$ cat src/rtl/fwd_ctrl_pkg.sv
// Shared definitions for the EX-stage forwarding / load-use hazard controller.
package fwd_ctrl_pkg;

  // Default register-file address width (32 architectural registers).
  localparam int DEF_REG_ADDR_W = 5;

  // Operand mux select encoding; 2'b11 is never driven.
  typedef enum logic [1:0] {
    FWD_REG   = 2'b00,  // register-file operand captured in ID/EX
    FWD_EXMEM = 2'b01,  // ALU result sitting in EX/MEM
    FWD_MEMWB = 2'b10   // writeback data sitting in MEM/WB
  } fwd_sel_e;

endpackage

$ cat src/rtl/fwd_src_sel.sv
// Per-operand forwarding priority resolver. Looks at one ID source register
// and the EX/MEM shadow stages and decides where the operand must come from.
// It also flags a load in EX that produces this source (a load-use hazard).
module fwd_src_sel
  import fwd_ctrl_pkg::*;
#(
  parameter int REG_ADDR_W = DEF_REG_ADDR_W
) (
  input  logic [REG_ADDR_W-1:0] src,
  input  logic                  src_used,
  input  logic                  ex_valid,
  input  logic                  ex_regwrite,
  input  logic                  ex_memread,
  input  logic [REG_ADDR_W-1:0] ex_dst,
  input  logic                  mem_valid,
  input  logic                  mem_regwrite,
  input  logic [REG_ADDR_W-1:0] mem_dst,
  output logic [1:0]            sel,
  output logic                  load_hit
);

  logic src_live_s;
  logic ex_hit_s;
  logic mem_hit_s;

  // Register 0 is hard-wired to zero, so it never matches a producer.
  assign src_live_s = src_used & (src != {REG_ADDR_W{1'b0}});
  assign ex_hit_s   = src_live_s & ex_valid  & ex_regwrite  & (ex_dst  == src);
  assign mem_hit_s  = src_live_s & mem_valid & mem_regwrite & (mem_dst == src);

  // Youngest producer wins; a load in EX cannot forward (its data is not
  // ready yet), the controller stalls instead and retries one cycle later.
  always_comb begin
    sel      = FWD_REG;
    load_hit = ex_hit_s & ex_memread;
    if (ex_hit_s && !ex_memread) begin
      sel = FWD_EXMEM;
    end else if (mem_hit_s) begin
      sel = FWD_MEMWB;
    end else begin
      sel = FWD_REG;
    end
  end

endmodule

$ cat src/rtl/fwd_ctrl.sv
// Forwarding and load-use hazard controller for the 5-stage pipeline.
// Keeps a private shadow of the destination info of instructions in EX and
// MEM, drives registered ALU operand mux selects, and raises a combinational
// one-cycle stall (with bubble insertion) on load-use hazards.
// A WB-stage writer never needs forwarding because the register file is
// write-first, so the shadow only needs to reach the MEM stage.
module fwd_ctrl
  import fwd_ctrl_pkg::*;
#(
  parameter int REG_ADDR_W = DEF_REG_ADDR_W,
  parameter int CNT_W      = 16
) (
  input  logic                  clk,
  input  logic                  reset,
  input  logic                  pipe_hold,
  input  logic                  id_valid,
  input  logic [REG_ADDR_W-1:0] id_rs,
  input  logic [REG_ADDR_W-1:0] id_rt,
  input  logic                  id_uses_rs,
  input  logic                  id_uses_rt,
  input  logic [REG_ADDR_W-1:0] id_dst,
  input  logic                  id_regwrite,
  input  logic                  id_memread,
  output logic [1:0]            fwd_a_sel,
  output logic [1:0]            fwd_b_sel,
  output logic                  stall,
  output logic [CNT_W-1:0]      stall_count
);

  // EX shadow stage
  logic                  ex_valid_r;
  logic [REG_ADDR_W-1:0] ex_dst_r;
  logic                  ex_regwrite_r;
  logic                  ex_memread_r;
  // MEM shadow stage (the load flag is not needed past EX)
  logic                  mem_valid_r;
  logic [REG_ADDR_W-1:0] mem_dst_r;
  logic                  mem_regwrite_r;

  logic [1:0]            fwd_a_sel_r;
  logic [1:0]            fwd_b_sel_r;
  logic [CNT_W-1:0]      stall_count_r;

  logic [1:0]            a_sel_s;
  logic [1:0]            b_sel_s;
  logic                  a_load_hit_s;
  logic                  b_load_hit_s;
  logic                  stall_s;
  logic                  issue_s;

  fwd_src_sel #(.REG_ADDR_W(REG_ADDR_W)) u_sel_rs (
    .src          (id_rs),
    .src_used     (id_uses_rs),
    .ex_valid     (ex_valid_r),
    .ex_regwrite  (ex_regwrite_r),
    .ex_memread   (ex_memread_r),
    .ex_dst       (ex_dst_r),
    .mem_valid    (mem_valid_r),
    .mem_regwrite (mem_regwrite_r),
    .mem_dst      (mem_dst_r),
    .sel          (a_sel_s),
    .load_hit     (a_load_hit_s)
  );

  fwd_src_sel #(.REG_ADDR_W(REG_ADDR_W)) u_sel_rt (
    .src          (id_rt),
    .src_used     (id_uses_rt),
    .ex_valid     (ex_valid_r),
    .ex_regwrite  (ex_regwrite_r),
    .ex_memread   (ex_memread_r),
    .ex_dst       (ex_dst_r),
    .mem_valid    (mem_valid_r),
    .mem_regwrite (mem_regwrite_r),
    .mem_dst      (mem_dst_r),
    .sel          (b_sel_s),
    .load_hit     (b_load_hit_s)
  );

  // Load-use hazard is visible in the same cycle; the ID instruction only
  // moves into EX when it is real and not stalled.
  assign stall_s = id_valid & (a_load_hit_s | b_load_hit_s);
  assign issue_s = id_valid & ~stall_s;

  // Shadow pipeline: EX takes the ID instruction or a bubble, MEM follows EX.
  always_ff @(posedge clk) begin
    if (reset) begin
      ex_valid_r     <= 1'b0;
      ex_dst_r       <= {REG_ADDR_W{1'b0}};
      ex_regwrite_r  <= 1'b0;
      ex_memread_r   <= 1'b0;
      mem_valid_r    <= 1'b0;
      mem_dst_r      <= {REG_ADDR_W{1'b0}};
      mem_regwrite_r <= 1'b0;
    end else if (!pipe_hold) begin
      if (issue_s) begin
        ex_valid_r    <= 1'b1;
        ex_dst_r      <= id_dst;
        ex_regwrite_r <= id_regwrite;
        ex_memread_r  <= id_memread;
      end else begin
        ex_valid_r    <= 1'b0;
        ex_dst_r      <= {REG_ADDR_W{1'b0}};
        ex_regwrite_r <= 1'b0;
        ex_memread_r  <= 1'b0;
      end
      mem_valid_r    <= ex_valid_r;
      mem_dst_r      <= ex_dst_r;
      mem_regwrite_r <= ex_regwrite_r;
    end
  end

  // Operand selects travel with the instruction into EX; bubbles get 00.
  always_ff @(posedge clk) begin
    if (reset) begin
      fwd_a_sel_r <= FWD_REG;
      fwd_b_sel_r <= FWD_REG;
    end else if (!pipe_hold) begin
      if (issue_s) begin
        fwd_a_sel_r <= a_sel_s;
        fwd_b_sel_r <= b_sel_s;
      end else begin
        fwd_a_sel_r <= FWD_REG;
        fwd_b_sel_r <= FWD_REG;
      end
    end
  end

  // Saturating count of effective (non-held) load-use stall cycles.
  always_ff @(posedge clk) begin
    if (reset) begin
      stall_count_r <= {CNT_W{1'b0}};
    end else if (!pipe_hold && stall_s && (stall_count_r != {CNT_W{1'b1}})) begin
      stall_count_r <= stall_count_r + {{(CNT_W-1){1'b0}}, 1'b1};
    end
  end

  assign fwd_a_sel   = fwd_a_sel_r;
  assign fwd_b_sel   = fwd_b_sel_r;
  assign stall       = stall_s;
  assign stall_count = stall_count_r;

endmodule
$ cat config.mk
export PLATFORM = asap7
export DESIGN_NAME = fwd_ctrl
export DESIGN_NICKNAME = d
export VERILOG_FILES = /design/src/rtl/fwd_ctrl_pkg.sv /design/src/rtl/fwd_src_sel.sv /design/src/rtl/fwd_ctrl.sv
export SDC_FILE = /design/constraint.sdc
export NUM_CORES = 1
export LEC_CHECK = 0
export BUFFER_PORTS_ARGS = -buffer_cell BUFx2_ASAP7_75t_R
export CAP_MARGIN = 15
export CORE_UTILIZATION = 45
export CORNER = TC
export CTS_CLUSTER_SIZE = 8
export DETAILED_ROUTE_END_ITERATION = 10
export PLACE_DENSITY = 0.66
export SYNTH_ARGS = -nofsm -noshare
export SYNTH_HDL_FRONTEND = slang
export SYNTH_HIERARCHICAL = 1
export SYNTH_MINIMUM_KEEP_SIZE = 0
export SYNTH_SLANG_ARGS = --single-unit
$ cat constraint.sdc
# times in ps, capacitances in fF
create_clock -name clk -period 510 [get_ports clk]
set_clock_uncertainty 5 [all_clocks]
set_input_delay 25.5 -clock clk [delete_from_list [all_inputs] [get_ports clk]]
set_output_delay 25.5 -clock clk [all_outputs]
set_load 2 [all_outputs]
$ cat asap7_excerpts/config.mk
# Excerpt of asap7/config.mk
# The design's config.mk overrides what is set with ?=.
export DONT_USE_CELLS          = *x1p*_ASAP7* *xp*_ASAP7*
export DONT_USE_CELLS          += SDF* ICG*
export PLACE_DENSITY ?= 0.60
export MIN_ROUTING_LAYER       ?= M2
export MIN_CLK_ROUTING_LAYER   ?= M4
export MAX_ROUTING_LAYER       ?= M7
$ cat asap7_excerpts/tech.lef
# Excerpt of asap7/lef/asap7_tech_1x_201209.lef
LAYER M2
  TYPE ROUTING ;
  DIRECTION HORIZONTAL ;
  WIDTH 0.018 ;
  PITCH 0.045 0.036 ;
END M2
LAYER M3
  TYPE ROUTING ;
  DIRECTION VERTICAL ;
  PITCH 0.036 ;
  WIDTH 0.018 ;
END M3
LAYER M4
  TYPE ROUTING ;
  DIRECTION HORIZONTAL ;
  PITCH 0.048 ;
  WIDTH 0.024 ;
END M4
LAYER M5
  TYPE ROUTING ;
  DIRECTION VERTICAL ;
  PITCH 0.048 ;
  WIDTH 0.024 ;
END M5
LAYER M6
  TYPE ROUTING ;
  DIRECTION HORIZONTAL ;
  PITCH 0.064 ;
  WIDTH 0.032 ;
END M6
LAYER M7
  TYPE ROUTING ;
  DIRECTION VERTICAL ;
  PITCH 0.064 ;
  WIDTH 0.032 ;
  TYPE ROUTING ;
  DIRECTION VERTICAL ;
END M7
# Excerpt of asap7/lef/asap7sc7p5t_28_R_1x_220121a.lef
SITE asap7sc7p5t
  CLASS CORE ;
  SIZE 0.054 BY 0.270 ;
END asap7sc7p5t
$ cat asap7_excerpts/setRC.tcl
# Excerpt of asap7/setRC.tcl
# Resistance in kohm and capacitance in fF, per um of wire. Final timing uses extracted values instead.
set_layer_rc -layer M2 -resistance 4.62311E-02 -capacitance 1.84542E-01
set_layer_rc -layer M3 -resistance 3.63251E-02 -capacitance 1.53955E-01
set_layer_rc -layer M4 -resistance 2.03083E-02 -capacitance 1.89434E-01
set_layer_rc -layer M5 -resistance 1.93005E-02 -capacitance 1.71593E-01
set_layer_rc -layer M6 -resistance 1.18619E-02 -capacitance 1.76146E-01
set_layer_rc -layer M7 -resistance 1.25311E-02 -capacitance 1.47030E-01
set_wire_rc -signal -resistance 3.23151E-02 -capacitance 1.73323E-01
set_wire_rc -clock -resistance 5.13971E-02 -capacitance 1.44549E-01
$ cat asap7_excerpts/cells.lib
/* Parts of the Liberty data used for synthesis and timing (excerpt, values as in the source). It
   holds, for a selection of cell families, the type with the most instances after synthesis of the
   first run. It also covers part of the worst setup path after layout of the first run. Some of
   that path's arcs have their delay table, with only the index points near the path's slews and
   loads. Where several tables fit an arc's edges, the slowest sets its delay; tables that set no
   delay on this path are left out. Units and nominal conditions, the same in each file, are given
   once. Everything else is left out. */
/* asap7/lib/NLDM/asap7sc7p5t_AO_RVT_TT_nldm_211120.lib.gz */
library (asap7sc7p5t_AO_RVT_TT_nldm_211120) {
  delay_model : table_lookup;
  capacitive_load_unit (1,ff);
  leakage_power_unit : "1pW";
  time_unit : "1ps";
  voltage_unit : "1V";
  input_threshold_pct_fall : 50;
  input_threshold_pct_rise : 50;
  nom_temperature : 25;
  nom_voltage : 0.7;
  output_threshold_pct_fall : 50;
  output_threshold_pct_rise : 50;
  slew_lower_threshold_pct_fall : 10;
  slew_lower_threshold_pct_rise : 10;
  slew_upper_threshold_pct_fall : 90;
  slew_upper_threshold_pct_rise : 90;
  operating_conditions (PVT_0P7V_25C) {
    process : 1;
    temperature : 25;
    voltage : 0.7;
  }
  lu_table_template (delay_template_7x7_x1) {
    variable_1 : input_net_transition;
    variable_2 : total_output_net_capacitance;
  }
  cell (AOI21x1_ASAP7_75t_R) {
    area : 0.11664;
    pin (Y) {
      direction : output;
      function : "(!A1 * !B) + (!A2 * !B)";
      max_capacitance : 23.04;
      timing () {
        related_pin : "A2";
        timing_sense : negative_unate;
        timing_type : combinational;
        cell_rise (delay_template_7x7_x1) {
          index_1 ("5, 10, 20");
          index_2 ("0.36, 0.72, 1.44");
          values ( \
            "8.81627, 10.2534, 13.0825", \
            "10.205, 11.6247, 14.4887", \
            "12.4691, 14.1163, 17.1697" \
          );
        }
      }
    }
    pin (A1) {
      direction : input;
      capacitance : 1.11252;
    }
    pin (A2) {
      direction : input;
      capacitance : 0.963289;
    }
    pin (B) {
      direction : input;
      capacitance : 1.13437;
    }
  }
}
/* asap7/lib/NLDM/asap7sc7p5t_INVBUF_RVT_TT_nldm_220122.lib.gz */
library (asap7sc7p5t_INVBUF_RVT_TT_nldm_211120) {
  lu_table_template (delay_template_7x7_x1) {
    variable_1 : input_net_transition;
    variable_2 : total_output_net_capacitance;
  }
  cell (INVx1_ASAP7_75t_R) {
    area : 0.04374;
    leakage_power () {
      value : 51.1588;
    }
    pin (Y) {
      direction : output;
      function : "!A";
      max_capacitance : 46.08;
      timing () {
        related_pin : "A";
        timing_sense : negative_unate;
        timing_type : combinational;
        cell_rise (delay_template_7x7_x1) {
          index_1 ("10, 20, 40");
          index_2 ("1.44, 2.88, 5.76");
          values ( \
            "11.6159, 17.3129, 28.738", \
            "15.2686, 21.1646, 32.4575", \
            "20.6986, 28.2361, 39.9619" \
          );
        }
      }
    }
    pin (A) {
      direction : input;
      capacitance : 0.619928;
    }
  }
}
/* asap7/lib/NLDM/asap7sc7p5t_OA_RVT_TT_nldm_211120.lib.gz */
library (asap7sc7p5t_OA_RVT_TT_nldm_211120) {
  cell (OA211x2_ASAP7_75t_R) {
    area : 0.11664;
    leakage_power () {
      value : 158.446;
    }
    pin (Y) {
      direction : output;
      function : "(A1 * B * C) + (A2 * B * C)";
      max_capacitance : 92.16;
    }
    pin (A1) {
      direction : input;
      capacitance : 0.488092;
    }
    pin (A2) {
      direction : input;
      capacitance : 0.516908;
    }
    pin (B) {
      direction : input;
      capacitance : 0.393812;
    }
    pin (C) {
      direction : input;
      capacitance : 0.404454;
    }
  }
}
/* asap7/lib/NLDM/asap7sc7p5t_SEQ_RVT_TT_nldm_220123.lib */
library (asap7sc7p5t_SEQ_RVT_TT_nldm_220123) {
  cell (DFFHQNx1_ASAP7_75t_R) {
    area : 0.2916;
    leakage_power () {
      value : 229.737;
    }
    pin (QN) {
      direction : output;
      function : "IQN";
      max_capacitance : 46.08;
    }
    pin (CLK) {
      direction : input;
      capacitance : 0.474736;
    }
    pin (D) {
      direction : input;
      capacitance : 0.558822;
    }
    ff (IQN,IQNN) {
      clocked_on : "CLK";
      next_state : "!D";
    }
  }
}
/* asap7/lib/NLDM/asap7sc7p5t_SIMPLE_RVT_TT_nldm_211120.lib.gz */
library (asap7sc7p5t_SIMPLE_RVT_TT_nldm_211120) {
  lu_table_template (delay_template_7x7_x1) {
    variable_1 : input_net_transition;
    variable_2 : total_output_net_capacitance;
  }
  cell (AND2x2_ASAP7_75t_R) {
    area : 0.08748;
    leakage_power () {
      value : 149.786;
    }
    pin (Y) {
      direction : output;
      function : "(A * B)";
      max_capacitance : 92.16;
    }
    pin (A) {
      direction : input;
      capacitance : 0.483326;
    }
    pin (B) {
      direction : input;
      capacitance : 0.526322;
    }
  }
  cell (AND4x2_ASAP7_75t_R) {
    area : 0.11664;
    pin (Y) {
      direction : output;
      function : "(A * B * C * D)";
      max_capacitance : 92.16;
      timing () {
        related_pin : "B";
        timing_sense : positive_unate;
        timing_type : combinational;
        cell_rise (delay_template_7x7_x1) {
          index_1 ("40, 80, 160");
          index_2 ("1.44, 2.88");
          values ( \
            "42.3381, 47.066", \
            "49.8737, 54.7035", \
            "61.0516, 66.0175" \
          );
        }
      }
    }
    pin (A) {
      direction : input;
      capacitance : 0.594102;
    }
    pin (B) {
      direction : input;
      capacitance : 0.551155;
    }
    pin (C) {
      direction : input;
      capacitance : 0.548683;
    }
    pin (D) {
      direction : input;
      capacitance : 0.565816;
    }
  }
  cell (XOR2x2_ASAP7_75t_R) {
    area : 0.16038;
    leakage_power () {
      value : 239.295;
    }
    pin (Y) {
      direction : output;
      function : "(A * !B) + (!A * B)";
      max_capacitance : 92.16;
      timing () {
        related_pin : "B";
        timing_sense : negative_unate;
        timing_type : combinational;
        when : "A";
        cell_fall (delay_template_7x7_x1) {
          index_1 ("10, 20, 40");
          index_2 ("1.44, 2.88");
          values ( \
            "27.749, 30.7431", \
            "29.9044, 32.8951", \
            "33.2331, 36.2239" \
          );
        }
      }
    }
    pin (A) {
      direction : input;
      capacitance : 0.920837;
    }
    pin (B) {
      direction : input;
      capacitance : 0.972031;
    }
  }
}
Use of the excerpt's cells after synthesis of the first run
cells by type
  library cell                   count  area of all instances (µm²)
  INVx1                          41     1.793
  DFFHQNx1                       35     10.206
  AND2x2                         23     2.012
  OA211x2                        13     1.516
  XOR2x2                         12     1.925
  AOI21x1                        4      0.467
  AND4x2                         2      0.233
  types not in the excerpt (23)  99     10.979
  total                          229    29.131

Slew, load and delay along the final worst setup path of the first run
With extracted wires. A load is pins plus wire; the timer also models wire resistance, so a delay can differ from the table's value at that load.

start of the path
  path kind = register -> register
  launch clock arrival = 50.8 ps

arcs
  library cell  pins       transitions   wire delay to the input (ps)  input slew (ps)  output load (fF)  arc delay (ps)  arrival at the output (ps)
  DFFHQNx1      CLK to QN  rise to fall  0.0                           31.5             0.71              53.6            104.4
  INVx1         A to Y     fall to rise  0.1                           18.3             3.24              21.8            126.3
  XOR2x2        B to Y     rise to fall  0.2                           32.7             1.05              31.2            157.6
  AOI211x1      B to Y     fall to rise  0.1                           10.5             2.46              24.5            182.2
  AND4x2        B to Y     rise to rise  0.3                           41.1             1.58              43.0            225.4
  NOR2x1        A to Y     rise to fall  0.1                           17.5             3.73              22.9            248.5
  OR3x1         C to Y     fall to fall  0.5                           32.2             2.76              42.3            291.3
  OR4x1         D to Y     fall to fall  0.3                           27.9             4.11              56.1            347.7
  OR3x1         C to Y     fall to fall  0.2                           38.7             1.36              37.8            385.6
  AOI21x1       A2 to Y    fall to rise  0.2                           17.1             0.61              12.9            398.7

end of the path
  arrival = 398.8 ps
  required time = 545.3 ps
  setup slack = 146.6 ps

==> impl_metrics.csv, run 1 <==
group,metric,value,unit
status,status,"completed",
power,finalPower,0.153,mW
timing,finalSetupViolCount,0,
final_layout,area_delta_synth_final,18.7,%
power,p_comb_share,14.1,%
final_layout,drive_gt1_share,47.1,%
critical_path,crit_fanout,5,
floorplan,die_width,10.0,um
yosys,synth_cells,229,
routing,ant_nets,0,
floorplan,dieArea,101,um^2
routing,drt-total-wl,517,um
place,io_buffers,43,
final_layout,diodes,0,
routing,wire_per_inst,1.53,um
timing,slew_viol_final,0,
routing,viasPerCell,5.97,
power,clockPowerShare,31.7,%
critical_path,worst-r2r-setup-slack,147,ps
timing,tightest_slew,180,ps
timing,hold_viol_final,0,
floorplan,fp.coreArea,62.6,um^2
yosys,yosys_register_bits,35,
min_path,hold_path.class,"input port to flop",
power,netSwitchingFraction,24.2,%
timing,fmax,2750,MHz
yosys,synth.distinct_cells,30,
critical_path,critical_path_class,"flop to flop",
timing,whs,3.24,ps
clock_network,path_clk_slew,32,ps
final_layout,final_cell_mix,"59 x BUFx2, 41 x INVx1, 35 x DFFHQNx1",
yosys,yosysSeqAreaShare,35.0,%
critical_path,cp.required,545,ps
critical_path,critPathArrivalTime,399,ps
timing,relSlewSlack,43.8,%
power,powerDensity,4440,nW/um^2
power,cell_internal_pwr,0.116,mW
final_layout,multi_input_area,16.3,um^2
global_routing,globalRouteTotalUtil,6.83,%
timing,fin_crit_sh,71.3,%
global_routing,grt.overflow.total,0,
yosys,yosys_warnings,34,
yosys,syn_area_per_cell,0.127,um^2
routing,first_pass_iters,3,
clock_network,cts_tree,"done",
critical_path,r2r_start,"ex_dst_r[1]$_SDFFE_PP0N_",
final_layout,final_common_cell,"BUFx2",
global_routing,grt_max_degree,31,
floorplan,rows,29,
final_layout,final-seq-area,10.2,um^2
floorplan,fp.dieH,10.0,um
floorplan,ios,44,
power,ir_drop,1.28,mV
clock_network,cts_buffer_depth,2,
min_path,holdCritStartpoint,"id_dst[1]",
power,switchingPower,0.0372,mW
job,maxCapViolCount,0,
clock_network,cts_made_buffers,5,
clock_network,cts.repair.resized,0,
critical_path,reg2reg_depth,9,
timing,final.setup.tns,0,ps
yosys,syn_area,29.1,um^2
clock_network,htreeDepth,2,
critical_path,start_kind,"flop",
critical_path,end_kind,"flop",
timing,final.min_clock_period,363,ps
routing,vias,2019,
clock_network,cts.sinks,35,
timing,rsz0062_at_grt,"false",
critical_path,r2r_end,"stall_count[10]$_SDFFE_PP0P_",
final_layout,nets,302,
clock_network,cts_root_buffer,"BUFx2",
global_routing,grt_pass1_wl,877,um
place,place_area,33.2,um^2
yosys,synth.net_count,252,
final_layout,fin_area,34.6,um^2
min_path,whs_endpoint,"ex_dst_r[1]$_SDFFE_PP0N_",
routing,drc,0,
global_routing,grt_pass1_vias,1954,
min_path,hold_depth,3,
power,pwr-share-seq,54.2,%
floorplan,initial_core_util,46.6,%
routing,drt_iter0_markers,52,
place,gp_congestion,0.539,
place,dp_hpwl,409,um
power,p_leak,30.4,nW
final_layout,nFillCells,350,
clock_network,clock_latency,52,ps
-- cell usage after synthesis, drive strengths merged --
library cell,number,area share (%)
AOI211,4,2.4
AOI21,4,1.6
OA21,3,1.1
AND4,2,0.80
OR3,5,1.5
NAND2,12,3.6
AND3,6,1.9
INV,42,6.4
AO21,4,1.2
NOR2,8,2.6
OR5,3,1.3
OR4,11,3.9
AND2,23,6.9
OA211,13,5.2
OR2,3,0.90
XNOR2,11,6.1
AO211,1,0.80
AND5,2,0.80
DFFHQN,35,35
XOR2,12,6.6
BUF,9,2.6
OAI21,5,2.0
AO22,11,5.0
-- worst max-delay path: stages (launching register included) --
cell	delay (ps)
DFFHQNx1	54
INVx1	22
XOR2x2	31
AOI211x1	24
AND4x2	43
NOR2x1	23
OR3x1	42
OR4x1	56
OR3x1	38
AOI21x1	13
-- worst max path at each step --
stage | startpoint | to | slack, ps
3_3_place_gp | ex_dst_r[1]$_SDFFE_PP0N_ | stall_count[10]$_SDFFE_PP0P_ | 156
2_1_floorplan | ex_dst_r[1]$_SDFFE_PP0N_ | stall_count[10]$_SDFFE_PP0P_ | 166
5_1_grt | ex_dst_r[1]$_SDFFE_PP0N_ | stall_count[10]$_SDFFE_PP0P_ | 135
4_1_cts | ex_dst_r[1]$_SDFFE_PP0N_ | stall_count[10]$_SDFFE_PP0P_ | 149
3_5_place_dp | ex_dst_r[1]$_SDFFE_PP0N_ | stall_count[10]$_SDFFE_PP0P_ | 150
6_report | ex_dst_r[1]$_SDFFE_PP0N_ | stall_count[10]$_SDFFE_PP0P_ | 147
-- logic make-up after synthesis --
family / Yosys count / share of synthesized area (%)
AND/OR/NAND/NOR: 75 / 24.1
buffers and inverters: 51 / 8.91
AO/OA/AOI/OAI: 45 / 19.2
flip-flops: 35 / 35.0
XOR/XNOR: 23 / 12.7
-- power by group through the flow --
stage               clock network, mW  logic (mW)  registers [mW]
detailed placement                  0      0.0205          0.0868
floorplan                           0      0.0161          0.0867
global placement                    0      0.0204          0.0868
finish                         0.0486      0.0216          0.0832
global route                   0.0519      0.0227          0.0833
CTS                            0.0492      0.0213          0.0832
-- registers in the layout (all words and copies together), names as in the netlist --
register / flops
stall_count: 16
ex_dst_r: 5
mem_dst_r: 5
fwd_a_sel: 2
fwd_b_sel: 2
ex_memread_r: 1
ex_regwrite_r: 1
ex_valid_r: 1
mem_regwrite_r: 1
mem_valid_r: 1
-- area by class of cell --
type / instances / share of cell area (%)
timing repair buffer: 52 / 11.0
multi-input combinational: 143 / 47.2
sequential: 35 / 29.5
inverter: 42 / 5.35
tap: 58 / 4.89
clock buffer: 8 / 2.07
-- layer usage --
metal | routed length (um) | GRT usage, %
M2 | 218 | 15.1
M6 | 0 | 0
M7 | 0 | 0
M3 | 234 | 12.9
M5 | 26 | 2.68
M4 | 38 | 2.69
-- what timing repair did --
action / in CTS / in global routing
setup buffers: 0 / 0
hold buffers: 6 / 3
hold endpoints to repair: 8 / 4
endpoints found under the setup margin: 0 / 0
-- stage by stage --
stage	instances	util [%]	worst slack, ps
floorplan	229	-	166
global placement	321	53.1	156
detailed placement	321	53.1	150
CTS	335	54.9	149
global route	338	55.3	135
finish	338	55.3	147
No activity file was read; power rests on OpenSTA's default activity.
==> inputs of run 2 (changes only) <==
Clock period 510 ps to 360 ps, I/O delays scaled along.
==> impl_metrics.csv, run 2 (synthesis gave the netlist of run 1 again) <==
group,metric,value,unit
status,status,"completed",
final_layout,diodes,0,
power,p_leak,31.8,nW
final_layout,final_cell_mix,"59 x BUFx2, 40 x INVx1, 35 x DFFHQNx1",
critical_path,reg2reg_depth,9,
timing,slew_viol_final,0,
floorplan,initial_core_util,46.6,%
final_layout,largest_reg_flops,16,
floorplan,ios,44,
power,finalPower,0.245,mW
final_layout,final_common_cell,"BUFx2",
routing,vias,2118,
timing,final.min_clock_period,351,ps
routing,first_pass_iters,4,
clock_network,cts.sinks,35,
global_routing,grt_max_degree,31,
power,ir_drop,1.88,mV
timing,tightest_slew,179,ps
power,powerDensity,6930,nW/um^2
critical_path,end_kind,"flop",
critical_path,r2r_end,"stall_count[10]$_SDFFE_PP0P_",
routing,drt_iter0_markers,39,
critical_path,critPathArrivalTime,387,ps
place,dp.cells,323,
final_layout,multi_input_area,16.4,um^2
critical_path,critical_path_class,"flop to flop",
final_layout,final-seq-area,10.2,um^2
global_routing,grt_pass1_wl,857,um
global_routing,globalRouteTotalUtil,6.82,%
place,post-place-ws,4.83,ps
critical_path,crit_fanout,5,
min_path,whs_endpoint,"ex_regwrite_r$_SDFFE_PP0N_",
critical_path,worst-r2r-setup-slack,9,ps
critical_path,r2r_start,"ex_dst_r[0]$_SDFFE_PP0N_",
clock_network,htreeDepth,2,
timing,fmax,2850,MHz
place,dp_hpwl,417,um
routing,ant_nets,0,
floorplan,dieArea,101,um^2
floorplan,fp.dieH,10.0,um
global_routing,grt_pass1_vias,1965,
final_layout,area_delta_synth_final,21.4,%
clock_network,cts_root_buffer,"BUFx2",
min_path,holdCritStartpoint,"id_regwrite",
routing,drt-total-wl,539,um
final_layout,layoutNonFillerInstCount,342,
floorplan,die_width,10.0,um
min_path,hold_path.class,"input port to flop",
timing,finalSetupViolCount,0,
clock_network,cts_buffer_depth,2,
routing,wire_per_inst,1.58,um
floorplan,fp.coreArea,62.6,um^2
job,maxCapViolCount,0,
final_layout,nets,306,
final_layout,drive_gt1_share,48.9,%
critical_path,start_kind,"flop",
critical_path,cp.required,395,ps
clock_network,cts_made_buffers,5,
clock_network,path_clk_slew,35,ps
routing,drc,0,
timing,fin_crit_sh,97.6,%
clock_network,cts_tree,"done",
global_routing,grt.overflow.total,0,
timing,hold_viol_final,0,
min_path,hold_depth,4,
timing,rsz0062_at_grt,"false",
final_layout,nFillCells,338,
place,gp_congestion,0.550,
timing,relSlewSlack,44.1,%
clock_network,clock_latency,53,ps
floorplan,rows,29,
timing,setup_ws,8.61,ps
timing,final.setup.tns,0,ps
place,io_buffers,43,
routing,viasPerCell,6.19,
-- run 2: metal layers --
| layer | share of wire, % | wire [um] | global-route usage [%] |
|---|---|---|---|
| M7 | 0 | 0 | 0 |
| M6 | 0 | 0 | 0 |
| M5 | 6.1 | 33 | 3.32 |
| M4 | 8.2 | 44 | 3.02 |
| M3 | 46 | 247 | 12.6 |
| M2 | 40 | 214 | 14.5 |
-- run 2: power breakdown --
part | switching (mW) | internal (mW)
combinational | 0.0139 | 0.0173
sequential | 0.00122 | 0.117
clock | 0.0402 | 0.0559
-- run 2: worst max path at each step --
| stage | startpoint | to | slack [ps] | cells after the start |
|---|---|---|---|---|
| CTS | ex_dst_r[1]$_SDFFE_PP0N_ | stall_count[10]$_SDFFE_PP0P_ | 4 | 9 |
| finish | ex_dst_r[0]$_SDFFE_PP0N_ | stall_count[10]$_SDFFE_PP0P_ | 9 | 9 |
| global route | ex_dst_r[2]$_SDFFE_PP0N_ | stall_count[10]$_SDFFE_PP0P_ | 0.9 | 9 |
| global placement | ex_dst_r[1]$_SDFFE_PP0N_ | stall_count[10]$_SDFFE_PP0P_ | 10 | 9 |
| detailed placement | ex_dst_r[0]$_SDFFE_PP0N_ | stall_count[10]$_SDFFE_PP0P_ | 5 | 9 |
| floorplan | ex_dst_r[1]$_SDFFE_PP0N_ | stall_count[10]$_SDFFE_PP0P_ | 16 | 9 |
-- run 2: layout make-up --
| type | instances | area share, % |
|---|---|---|
| multi-input cells | 143 | 46.4 |
| flip-flops and latches | 35 | 28.9 |
| repair buffers | 56 | 11.7 |
| inverters | 42 | 5.28 |
| well taps | 58 | 4.78 |
| clock buffers | 8 | 3.05 |
-- run 2: critical path, cell delays in order (launching register included) --
cell	delay, ps
DFFHQNx1	55
INVx1	19
XNOR2x2	32
OA211x2	28
AND4x2	40
NOR2x2	18
OR3x1	40
OR4x1	53
OR3x1	36
AOI21x1	12
-- run 2: stage by stage --
step	util, %	cell area (um^2)	hold WS [ps]
final	56.5	35.4	8.45
after global routing	56.5	35.4	3.65
after CTS	56.1	35.1	1.33
after detailed placement	53.4	33.4	38.9
after global placement	53.4	33.4	38.6
after floorplan	-	29.1	25.0
-- run 2: timing repair --
item,4_1_cts,5_1_grt
gates resized for setup,0,3
hold endpoints to repair,12,1
endpoints found under the setup margin,0,3
setup buffers,0,1
hold buffers,9,1
==> inputs of run 3 (changes only) <==
Settings changed: SYNTH_HIERARCHICAL 1 to unset, SYNTH_MINIMUM_KEEP_SIZE 0 to unset.
==> impl_metrics.csv, run 3 <==
group,metric,value,unit
timing,tightest_slew,123,ps
yosys,yosys-top-cells-area,"DFFHQNx1 35%, XOR2x2 10%, OA211x2 5.6%",
power,ir_drop,1.61,mV
power,clockPowerShare,36.7,%
critical_path,start_kind,"flop",
yosys,yosys_register_bits,35,
global_routing,grt_pass1_wl,965,um
clock_network,cts.sinks,35,
timing,slew_viol_final,0,
yosys,synth-simple-area-share,26.4,%
place,dp_hpwl,464,um
final_layout,largest_reg_flops,16,
yosys,synth_xor_area_share,11.0,%
final_layout,area_delta_synth_final,22.9,%
floorplan,fp.dieH,10.0,um
yosys,synth-adder-area-share,0,%
floorplan,dieArea,101,um^2
routing,vias,2310,
yosys,synth.distinct_cells,32,
min_path,whs_endpoint,"ex_dst_r[2]$_SDFFE_PP0N_",
routing,wire_per_inst,1.78,um
floorplan,ios,44,
power,p_leak,31.2,nW
power,cell_internal_pwr,0.179,mW
place,gp_congestion,0.545,
final_layout,nFillCells,360,
timing,fin_crit_sh,94.5,%
yosys,syn_area_per_cell,0.130,um^2
yosys,yosysSeqAreaShare,35.1,%
final_layout,final_cell_mix,"65 x BUFx2, 35 x INVx1, 35 x DFFHQNx1",
routing,drt-total-wl,612,um
yosys,yosys_warnings,1,
power,netSwitchingFraction,24.7,%
critical_path,worst-r2r-setup-slack,34,ps
floorplan,die_width,10.0,um
clock_network,cts_buffer_depth,2,
global_routing,grt_max_degree,26,
final_layout,nets,308,
critical_path,end_kind,"output port",
floorplan,initial_core_util,46.5,%
timing,finalSetupViolCount,0,
min_path,hold_path.class,"input port to flop",
critical_path,reg2reg_depth,6,
power,p_comb_share,13.1,%
floorplan,fp.coreArea,62.6,um^2
timing,relSlewSlack,61.5,%
global_routing,globalRouteTotalUtil,7.56,%
power,powerDensity,6640,nW/um^2
floorplan,rows,29,
timing,hold_viol_final,0,
critical_path,critPathArrivalTime,317,ps
timing,rsz0062_at_grt,"false",
routing,viasPerCell,6.72,
global_routing,grt.overflow.total,0,
yosys,synth_cells,223,
clock_network,cts_made_buffers,5,
critical_path,crit_fanout,7,
routing,drc,0,
yosys,synth_flop_cell,"DFFHQNx1",
critical_path,critical_path_class,"flop to output port",
place,io_buffers,43,
clock_network,cts_root_buffer,"BUFx2",
routing,first_pass_iters,3,
final_layout,diodes,0,
timing,fmax,2940,MHz
clock_network,postCtsSetupBuffers,0,
yosys,synth_top_area_share,35.1,%
timing,final.setup.tns,0,ps
final_layout,final_common_cell,"BUFx2",
routing,ant_nets,0,
yosys,yosysTopAreaCell,"DFFHQNx1",
clock_network,path_clk_slew,37,ps
routing,drt_iter0_markers,39,
yosys,syn_area,29.1,um^2
yosys,synth.net_count,246,
min_path,hold_depth,4,
clock_network,cts_tree,"done",
yosys,synth_comb_area_leader,"simple AND/OR/NAND/NOR gates",
global_routing,grt_pass1_vias,2094,
yosys,yosys-top-cells-count,"35 x DFFHQNx1, 35 x INVx1, 19 x XOR2x2",
clock_network,htreeDepth,2,
clock_network,clock_latency,54,ps
power,switchingPower,0.0587,mW
critical_path,r2r_end,"stall_count[5]$_SDFFE_PP0P_",
yosys,synthArstFlopShare,0,%
min_path,holdCritStartpoint,"id_dst[2]",
timing,whs,5.81,ps
yosys,synth-compound-area-share,19.2,%
critical_path,cp.required,337,ps
status,status,"completed",
power,pwr-share-seq,50.2,%
job,maxCapViolCount,0,
critical_path,r2r_start,"ex_dst_r[3]$_SDFFE_PP0N_",
critical_path,worstSetupStartpoint,"ex_dst_r[3]$_SDFFE_PP0N_",
final_layout,drive_gt1_share,45.1,%
timing,final.min_clock_period,340,ps
run 3: stage by stage:
step / util [%] / worst slack (ps) / cells / area [um^2] / total power, mW
after floorplan: - / 37.7 / 223 / 29.1 / 0.145
after global placement: 53.6 / 40.2 / 319 / 33.5 / 0.152
after detailed placement: 53.6 / 38.0 / 319 / 33.5 / 0.152
after CTS: 57.1 / 16.7 / 344 / 35.7 / 0.238
after global routing: 57.1 / 5.87 / 344 / 35.7 / 0.243
final: 57.1 / 19.8 / 344 / 35.7 / 0.237
run 3: worst max path at each step:
stage | end | slack, ps | cells after the start
finish | stall | 20 | 5
global route | stall | 6 | 5
CTS | stall | 17 | 5
detailed placement | stall_count[5]$_SDFFE_PP0P_ | 38 | 6
global placement | stall_count[5]$_SDFFE_PP0P_ | 40 | 6
floorplan | stall_count[1]$_SDFFE_PP0P_ | 38 | 7
run 3: critical path: stages, from the launching register on:
cell and delay [ps]:
DFFHQNx1 71, XOR2x2 40, AND4x1 28, AND5x1 64, OA21x2 37, BUFx2 23
run 3: cell families after synthesis:
logic type / count (synthesis)
buffers and inverters: 46
AND/OR/NAND/NOR: 75
flip-flops: 35
XOR/XNOR: 20
AO/OA/AOI/OAI: 47
run 3: layer usage:
layer / up-vias / track usage, % / wire length [um]
M6: 0 / 0 / 0
M5: 0 / 2.64 / 21
M7: - / 0 / 0
M2: 1236 / 18.0 / 258
M4: 29 / 2.90 / 65
M1: 915 / - / -
M3: 130 / 13.5 / 267
run 3: cell type report:
class | instances | area, um^2 | share of cell area (%)
clock inverters | 2 | 0.146 | 0.408
multi-input cells | 142 | 16.5 | 46.1
repair buffers | 66 | 4.90 | 13.7
clock buffers | 6 | 0.802 | 2.24
well taps | 58 | 1.69 | 4.73
flip-flops and latches | 35 | 10.2 | 28.6
inverters | 35 | 1.53 | 4.28
run 3: what timing repair did:
action,CTS,global route
hold buffers,17,0
hold endpoints to repair,12,0
resized for setup,0,0
run 3: power groups by stage:
stage	clock (mW)	sequential [mW]	combinational, mW
after floorplan	0	0.124	0.0206
after global placement	0	0.124	0.0279
after detailed placement	0	0.124	0.0279
after CTS	0.0880	0.119	0.0310
after global routing	0.0914	0.119	0.0324
final	0.0870	0.119	0.0311
